File: src/rtl/uart_tx_sched.sv
// Purpose: round-robin, packet-granular scheduler sharing one 8N1 txd line among NUM_REQ requesters.
// Latency: grant/ack one cycle after req is seen in IDLE; start bit on the first baud tick after that.
// Backpressure: a requester holds req/data until its ack; the line is held for the whole packet.
module uart_tx_sched #(
  parameter int NUM_REQ = 4,
  parameter int OWN_W   = (NUM_REQ > 2) ? $clog2(NUM_REQ) : 1
) (
  input  logic                 clk,
  input  logic                 rst,
  input  logic [NUM_REQ-1:0]   req,
  input  logic [NUM_REQ*8-1:0] req_data,
  input  logic [NUM_REQ-1:0]   req_last,
  output logic [NUM_REQ-1:0]   gnt,
  output logic [NUM_REQ-1:0]   ack,
  output logic                 baud_en,
  input  logic                 bps_tick,
  output logic                 txd,
  output logic                 busy,
  output logic [OWN_W-1:0]     owner
);

  typedef enum logic [1:0] {IDLE, SYNC, DATA, STOP} state_t;

  state_t           state;
  logic [7:0]       shreg;
  logic             last_q;
  logic [3:0]       bitcnt;
  logic [OWN_W-1:0] ptr;

  logic             win_vld;
  logic [OWN_W-1:0] win_idx;
  logic [7:0]       win_byte;
  logic             win_last;
  logic [7:0]       own_byte;
  logic             own_last;
  logic [OWN_W-1:0] ptr_nxt;

  // Round-robin search from ptr, wrapping modulo NUM_REQ; lowest offset wins.
  always_comb begin
    int idx;
    idx     = 0;
    win_vld = 1'b0;
    win_idx = '0;
    for (int k = NUM_REQ - 1; k >= 0; k--) begin
      idx = int'(ptr) + k;
      if (idx >= NUM_REQ) idx = idx - NUM_REQ;
      if (req[idx]) begin
        win_vld = 1'b1;
        win_idx = OWN_W'(idx);
      end
    end
  end

  // Byte/last selection for the search winner, the current owner, and the post-release pointer.
  always_comb begin
    win_byte = req_data[8*int'(win_idx) +: 8];
    win_last = req_last[win_idx];
    own_byte = req_data[8*int'(owner) +: 8];
    own_last = req_last[owner];
    ptr_nxt  = (int'(owner) == NUM_REQ - 1) ? '0 : owner + 1'b1;
  end

  // Frame sequencer: grant, start/data/stop bits on baud ticks, packet continue or release.
  always_ff @(posedge clk or posedge rst) begin
    if (rst) begin
      state   <= IDLE;
      shreg   <= '0;
      last_q  <= 1'b0;
      bitcnt  <= '0;
      ptr     <= '0;
      owner   <= '0;
      gnt     <= '0;
      ack     <= '0;
      baud_en <= 1'b0;
      txd     <= 1'b1;
      busy    <= 1'b0;
    end else begin
      ack <= '0;
      case (state)
        IDLE: begin
          txd <= 1'b1;
          if (win_vld) begin
            shreg          <= win_byte;
            last_q         <= win_last;
            owner          <= win_idx;
            gnt            <= '0;
            gnt[win_idx]   <= 1'b1;
            ack[win_idx]   <= 1'b1;
            baud_en        <= 1'b1;
            busy           <= 1'b1;
            state          <= SYNC;
          end
        end
        SYNC: begin
          if (bps_tick) begin
            txd    <= 1'b0;
            bitcnt <= '0;
            state  <= DATA;
          end
        end
        DATA: begin
          if (bps_tick) begin
            if (bitcnt == 4'd8) begin
              txd   <= 1'b1;
              state <= STOP;
            end else begin
              txd    <= shreg[bitcnt[2:0]];
              bitcnt <= bitcnt + 4'd1;
            end
          end
        end
        STOP: begin
          if (bps_tick) begin
            if (!last_q && req[owner]) begin
              // Next frame's start bit abuts this stop bit: no idle bit inside a packet.
              shreg      <= own_byte;
              last_q     <= own_last;
              ack[owner] <= 1'b1;
              txd        <= 1'b0;
              bitcnt     <= '0;
              state      <= DATA;
            end else begin
              gnt     <= '0;
              baud_en <= 1'b0;
              busy    <= 1'b0;
              ptr     <= ptr_nxt;
              state   <= IDLE;
            end
          end
        end
        default: state <= IDLE;
      endcase
    end
  end

endmodule

File: config.mk
export PLATFORM = asap7
export DESIGN_NAME = uart_tx_sched
export DESIGN_NICKNAME = d
export VERILOG_FILES = /design/src/rtl/uart_tx_sched.sv
export SDC_FILE = /design/constraint.sdc
export NUM_CORES = 1
export LEC_CHECK = 0
export BUFFER_PORTS_ARGS = -buffer_cell BUFx2_ASAP7_75t_R
export CAP_MARGIN = 30
export CORE_MARGIN = 2.5
export CORE_UTILIZATION = 25
export CORNER = BC
export CTS_CLUSTER_SIZE = 12
export DETAILED_ROUTE_END_ITERATION = 8
export GPL_TIMING_DRIVEN = 0
export SLEW_MARGIN = 25
export SYNTH_ARGS = -nofsm -noshare
export SYNTH_HDL_FRONTEND = slang
export SYNTH_SLANG_ARGS = --single-unit
File: constraint.sdc
# times in ps, capacitances in fF
create_clock -name clk -period 256 [get_ports clk]
set_input_delay 12.8 -clock clk [delete_from_list [all_inputs] [get_ports clk]]
set_output_delay 12.8 -clock clk [all_outputs]
set_load 1 [all_outputs]
==> flow_metrics.env, run 1 <==
export IMPL_grt_first_pass_wirelength_um=1500
export IMPL_drt_pass1_iter_count=2
export IMPL_cts_setup_buffers=0
export IMPL_max_cap_viol_count=0
export IMPL_remaining_drc_errors=0
export IMPL_synth_compound_area_share_pct=37.9
export IMPL_post_route_period_util_pct=98.4
export IMPL_setup_viol=0
export IMPL_htreeDepth=2
export IMPL_synth_area_um2=36.5
export IMPL_cp_data_required_time_ps=292
export IMPL_fmax_mhz=3970
export IMPL_clockBufferDepth=2
export IMPL_synth_xor_area_share_pct=0
export IMPL_arrival_ps=288
export IMPL_p_leak_nw=22.4
export IMPL_drive_above_1_share_pct=46.6
export IMPL_ys_ff_latch=29
export IMPL_cts_tree="built"
export IMPL_drt_iter0_markers=69
export IMPL_worstSetupStartpointType="flip-flop"
export IMPL_grt_pass1_vias=2774
export IMPL_clock_root_buffer="BUFx4"
export IMPL_nFillCells=696
export IMPL_cpMostUsedCell="OA211x2"
export IMPL_dieArea_um2=292
export IMPL_clkTransAtPathRegs_ps=14
export IMPL_place_ws_ps=8.46
export IMPL_cp_end_kind="flip-flop"
export IMPL_insertion_delay_ps=41
export IMPL_die_y_um=17.1
export IMPL_cp_top_family="simple AND/OR/NAND/NOR gates"
export IMPL_ys_seq_area_share_pct=30.1
export IMPL_synthCells=281
export IMPL_maxSlewViolCount=0
export IMPL_mostFrequentLayoutCells="BUFx2 (72), AND2x2 (32), INVx1 (30)"
export IMPL_holdWs_ps=6.77
export IMPL_synthSimpleGateAreaFrac_pct=22.9
export IMPL_synth_adder_area_share_pct=0
export IMPL_rsz0062_at_grt="false"
export IMPL_peakVddDrop_mv=4.85
export IMPL_synth_distinct_cells=30
export IMPL_layout_commonest_cell="BUFx2"
export IMPL_worst_pin_slew_ps=187
export IMPL_globalRouteOverflowTotal=0
export IMPL_n_antenna_cell=0
export IMPL_multi_input_area_um2=22.2
export IMPL_worst_slack_ps=4.04
export IMPL_slew_limit_headroom_pct=41.5
export IMPL_place_congestion=0.515
export IMPL_syn_avg_cell_area_um2=0.130
export IMPL_crit_slowest_cell="DFFASRHQNx1"
export IMPL_worstHoldPathType="input port to flip-flop"
export IMPL_regArea_um2=11.0
export IMPL_initial_utilization_pct=26.2
export IMPL_drtAntennaViolNets=0
export IMPL_wl_per_cell_um=2.13
export IMPL_grt_use_total_pct=4.09
export IMPL_critPathBufInv=2
export IMPL_num_rows=43
export IMPL_core_area_um2=139
export IMPL_crit_type="flip-flop to flip-flop"
export IMPL_cp_cell_sequence="INVx1 > OA211x2 > OR5x1 > AND2x4 > BUFx12f > OR4x1 > OA211x2"
export IMPL_fin_crit_ps=252
export IMPL_yosysWarnings=1
export IMPL_slowest_delay_ps=58
export IMPL_clock_skew_ps=2.44
export IMPL_p_per_area_nw_per_um2=31600
export IMPL_vias_per_cell=6.43
export IMPL_io_pins=56
export IMPL_dp_hpwl_um=804
export IMPL_final_setup_tns_ps=0
export IMPL_vias=2937
export IMPL_die_x_um=17.1
export IMPL_fin_nets=414
export IMPL_stdcell_count=457
export IMPL_clock_sinks=29
export IMPL_hold_viol=0
export IMPL_grt_max_degree=30
export IMPL_placed_cells=449
export IMPL_cts_inserted_buffers=5
export IMPL_port_buffers=54
export IMPL_synth_comb_area_leader="compound AO/OA/AOI/OAI gates"
export IMPL_wirelength_um=975
export IMPL_crit_fanout=10
export IMPL_status="finished clean"
export IMPL_areaGrowthSynthToFinish_pct=23.3
[metal layers]
layer  wire [um]  share of wire, %  vias up  track usage [%]
M7             0                 0        -                0
M6             0                 0        0                0
M5            66               6.8        0             2.06
M4           114                12       39             2.18
M3           449                46      152             7.91
M2           344                35     1601             7.92
M1             -                 -     1145                -
[final timing paths]
path                       slack [ps]            startpoint                    to  cells after the start
max                                 4  owner[0]$_DFFE_PP0P_  shreg[7]$_DFFE_PP0P_                      7
min                                 7              bps_tick  state[0]$_DFFE_PP0P_                      4
max reg2reg                         4  owner[0]$_DFFE_PP0P_  shreg[7]$_DFFE_PP0P_                      7
min reg2reg                        38    gnt[1]$_DFFE_PP0P_    gnt[1]$_DFFE_PP0P_                      1
max in group asynchronous         171                   rst       txd$_DFFE_PP1P_                      2
min in group asynchronous          18                   rst    gnt[3]$_DFFE_PP0P_                      2
[layout make-up]
class	count	share of cell area (%)
clock buffers	7	1.69
well taps	86	5.58
plain buffers	21	4.28
tie cells	29	2.82
multi-input cells	200	49.4
flip-flops and latches	29	24.4
repair buffers	55	8.91
inverters	30	2.92
[registers in the layout, indices dropped and copies added, names as in the netlist]
name	count
shreg	8
bitcnt	4
gnt	4
last_q	1
ptr	2
state	2
ack	4
txd	1
busy	1
owner	2
[where the power goes]
part           switching, mW  internal (mW)  leakage (nW)
sequential            0.0690          0.277          3.33
clock                 0.0579         0.0691         0.576
combinational          0.461          0.485          18.5
total                  0.588          0.831          22.4
[worst register-to-register path, delay by kind of cell (launching register included)]
family | cells | stage delay (ps)
AO/OA/AOI/OAI | 2 | 59
AND/OR/NAND/NOR | 3 | 96
flip-flops | 1 | 58
buffers and inverters | 2 | 35
[Yosys cell counts]
library cell  instances  area, um^2
BUFx12f               1       0.262
BUFx6f                2       0.292
AO22x1                3       0.394
OAI21x1              11        1.28
AO33x2                1       0.146
OA22x2                1       0.146
OR2x2                 3       0.262
DFFASRHQNx1          29        11.0
OA21x2                5       0.510
AOI221x1              1       0.204
OR3x1                14        1.22
OA211x2              27        3.15
OAI22x1               1       0.146
NAND2x1              21        1.84
AND2x2               32        2.80
INVx1                30        1.31
AND3x1               11       0.962
BUFx3                 1      0.0875
OR4x1                 4       0.408
BUFx4f                1       0.117
OR5x1                 1       0.117
TIEHIx1               1      0.0437
AO21x1               29        2.54
AOI21x1               4       0.467
OA31x2               11        2.41
AND2x4                1       0.146
AO32x1                3       0.350
AO211x2               9        2.10
NOR2x1                7       0.612
BUFx2                16        1.17
[cell families after synthesis]
logic type	after synthesis
simple gates	94
other cells	1
compound gates	106
buf+inv	51
flops	29
[timing repair]
| action | in CTS | in global routing |
|---|---|---|
| gates resized for setup | 0 | 0 |
| hold buffers | 1 | 0 |
| endpoints found under the hold margin | 2 | 0 |
| setup endpoints to repair | 0 | 0 |
[per-stage QoR]
step,utilization (%),area [um^2],total power [mW]
after global routing,32.3,45.0,1.48
after CTS,32.3,45.0,1.43
after floorplan,-,37.7,1.15
final,32.3,45.0,1.42
after global placement,31.7,44.1,1.29
after detailed placement,31.7,44.1,1.30
(Power assumes the default switching activity.)
==> inputs of run 2 (changes only) <==
--- a/config.mk
+++ b/config.mk
@@ -13,6 +13,7 @@
 export CTS_CLUSTER_SIZE = 12
 export DETAILED_ROUTE_END_ITERATION = 8
 export GPL_TIMING_DRIVEN = 0
+export MAX_ROUTING_LAYER = M5
 export SLEW_MARGIN = 25
 export SYNTH_ARGS = -nofsm -noshare
 export SYNTH_HDL_FRONTEND = slang
==> run 2 against run 1 <==
Compared with the run above: largest power group unchanged; critical path depth unchanged; sequential share of layout area stayed put; critical endpoint unchanged; die area unchanged; via count is 0.72% lower.
==> flow_metrics.env, run 2 (synthesis gave the netlist of run 1 again) <==
export IMPL_post_route_period_util_pct=97.9
export IMPL_worstHoldPathType="input port to flip-flop"
export IMPL_insertion_delay_ps=41
export IMPL_p_comb_share_pct=66.7
export IMPL_areaGrowthSynthToFinish_pct=23.3
export IMPL_fmax_mhz=3990
export IMPL_peakVddDrop_mv=4.83
export IMPL_largest_register_ffs=8
export IMPL_m3_length_um=448
export IMPL_setup_viol=0
export IMPL_vias_per_cell=6.38
export IMPL_globalRouteOverflowTotal=0
export IMPL_die_y_um=17.1
export IMPL_remaining_drc_errors=0
export IMPL_cts_setup_buffers=0
export IMPL_top_register="shreg"
export IMPL_initial_utilization_pct=26.2
export IMPL_grt_use_total_pct=5.33
export IMPL_cp_data_required_time_ps=292
export IMPL_p_seq_share_pct=24.4
export IMPL_core_area_um2=139
export IMPL_nFillCells=696
export IMPL_clock_skew_ps=2.32
export IMPL_io_pins=56
export IMPL_clock_root_buffer="BUFx4"
export IMPL_drtAntennaViolNets=0
export IMPL_swShare_pct=41.4
export IMPL_rsz0062_at_grt="false"
export IMPL_crit_fanout=10
export IMPL_max_cap_viol_count=0
export IMPL_drt_pass1_iter_count=3
export IMPL_fin_crit_ps=251
export IMPL_place_congestion=0.566
export IMPL_final_setup_tns_ps=0
export IMPL_grt_first_pass_wirelength_um=1500
export IMPL_power_frac_clock_pct=8.9
export IMPL_die_x_um=17.1
export IMPL_drt_m2_wl_um=340
export IMPL_p_sw_uw=587
export IMPL_wl_m4_um=119
export IMPL_port_buffers=54
export IMPL_r2r_cells=7
export IMPL_fin_nets=414
export IMPL_r2r_start="owner[0]$_DFFE_PP0P_"
export IMPL_vias=2916
export IMPL_dp_hpwl_um=804
export IMPL_n_antenna_cell=0
export IMPL_slew_limit_headroom_pct=41.7
export IMPL_cp_end_kind="flip-flop"
export IMPL_grt_pass1_vias=2772
export IMPL_maxSlewViolCount=0
export IMPL_final_cell_area_um2=45.0
export IMPL_crit_type="flip-flop to flip-flop"
export IMPL_drt_iter0_markers=83
export IMPL_holdWs_ps=6.86
export IMPL_wl_per_cell_um=2.13
export IMPL_r2r_slack_ps=5
export IMPL_clkTransAtPathRegs_ps=14
export IMPL_dieArea_um2=292
export IMPL_cts_tree="built"
export IMPL_hold_viol=0
export IMPL_status="finished clean"
export IMPL_num_rows=43
export IMPL_p_leak_nw=22.4
export IMPL_htreeDepth=2
export IMPL_worst_slack_ps=5.33
export IMPL_wirelength_um=972
export IMPL_crit_start="owner[0]$_DFFE_PP0P_"
export IMPL_place_ws_ps=8.39
export IMPL_grt_max_degree=30
export IMPL_cts_inserted_buffers=5
export IMPL_worstSetupStartpointType="flip-flop"
export IMPL_layout_commonest_cell="BUFx2"
export IMPL_mostFrequentLayoutCells="BUFx2 (72), AND2x2 (32), INVx1 (30)"
export IMPL_clock_sinks=29
export IMPL_r2r_end="shreg[7]$_DFFE_PP0P_"
export IMPL_setup_worst_path_end="shreg[7]$_DFFE_PP0P_"
export IMPL_cts_resized=0
export IMPL_clockBufferDepth=2
export IMPL_internal_power_uw=831
export IMPL_place_area_um2=44.1
export IMPL_drive_above_1_share_pct=46.6
export IMPL_worst_pin_slew_ps=186
export IMPL_arrival_ps=287
export IMPL_p_per_area_nw_per_um2=31500
## run 2: cell counts in the layout (fill, tap and decap cells not counted)
Identical to the previous run, type by type.
## run 2: worst max-delay path, stage by stage, from the launching register on
cell	delay, ps
DFFASRHQNx1	57
INVx1	15
OA211x2	33
OR5x1	44
AND2x4	25
BUFx12f	18
OR4x1	25
OA211x2	26
## run 2: power by group through the flow
stage / logic, mW / registers (mW) / clock network (mW)
2_1_floorplan: 0.810 / 0.339 / 0
3_3_place_gp: 0.945 / 0.349 / 0
3_5_place_dp: 0.951 / 0.350 / 0
4_1_cts: 0.952 / 0.347 / 0.129
5_1_grt: 0.993 / 0.352 / 0.134
6_report: 0.946 / 0.346 / 0.126
## run 2: worst min-delay path by stage
stage              from                   end  depth (start not counted)
2_1_floorplan  bps_tick  state[0]$_DFFE_PP0P_                          3
3_3_place_gp   bps_tick  state[0]$_DFFE_PP0P_                          3
3_5_place_dp   bps_tick  state[0]$_DFFE_PP0P_                          3
4_1_cts        bps_tick  state[0]$_DFFE_PP0P_                          4
5_1_grt        bps_tick  state[0]$_DFFE_PP0P_                          4
6_report       bps_tick  state[0]$_DFFE_PP0P_                          4
## run 2: area by class of cell
cell class	count	area [um^2]	area share [%]
buffer	21	1.92	4.28
clock buffer	7	0.758	1.69
inverter	30	1.31	2.92
multi-input combinational	200	22.2	49.4
sequential	29	11.0	24.4
tap	86	2.51	5.58
tie	29	1.27	2.82
timing repair buffer	55	4.01	8.91
## run 2: routing by layer
layer  part of all wire [%]  global-route usage, %
M2                       35                   7.97
M3                       46                   7.98
M4                       12                   2.11
M5                      6.5                   1.98
M6                        0                      -
M7                        0                      -
## run 2: timing repair
action,CTS,global route
endpoints found under the hold margin,2,0
endpoints found under the setup margin,0,0
hold buffers,1,0
## run 2: metrics by stage
stage	total power, mW	std cells	util, %
2_1_floorplan	1.15	309	-
3_3_place_gp	1.29	449	31.7
3_5_place_dp	1.30	449	31.7
4_1_cts	1.43	457	32.3
5_1_grt	1.48	457	32.3
6_report	1.42	457	32.3
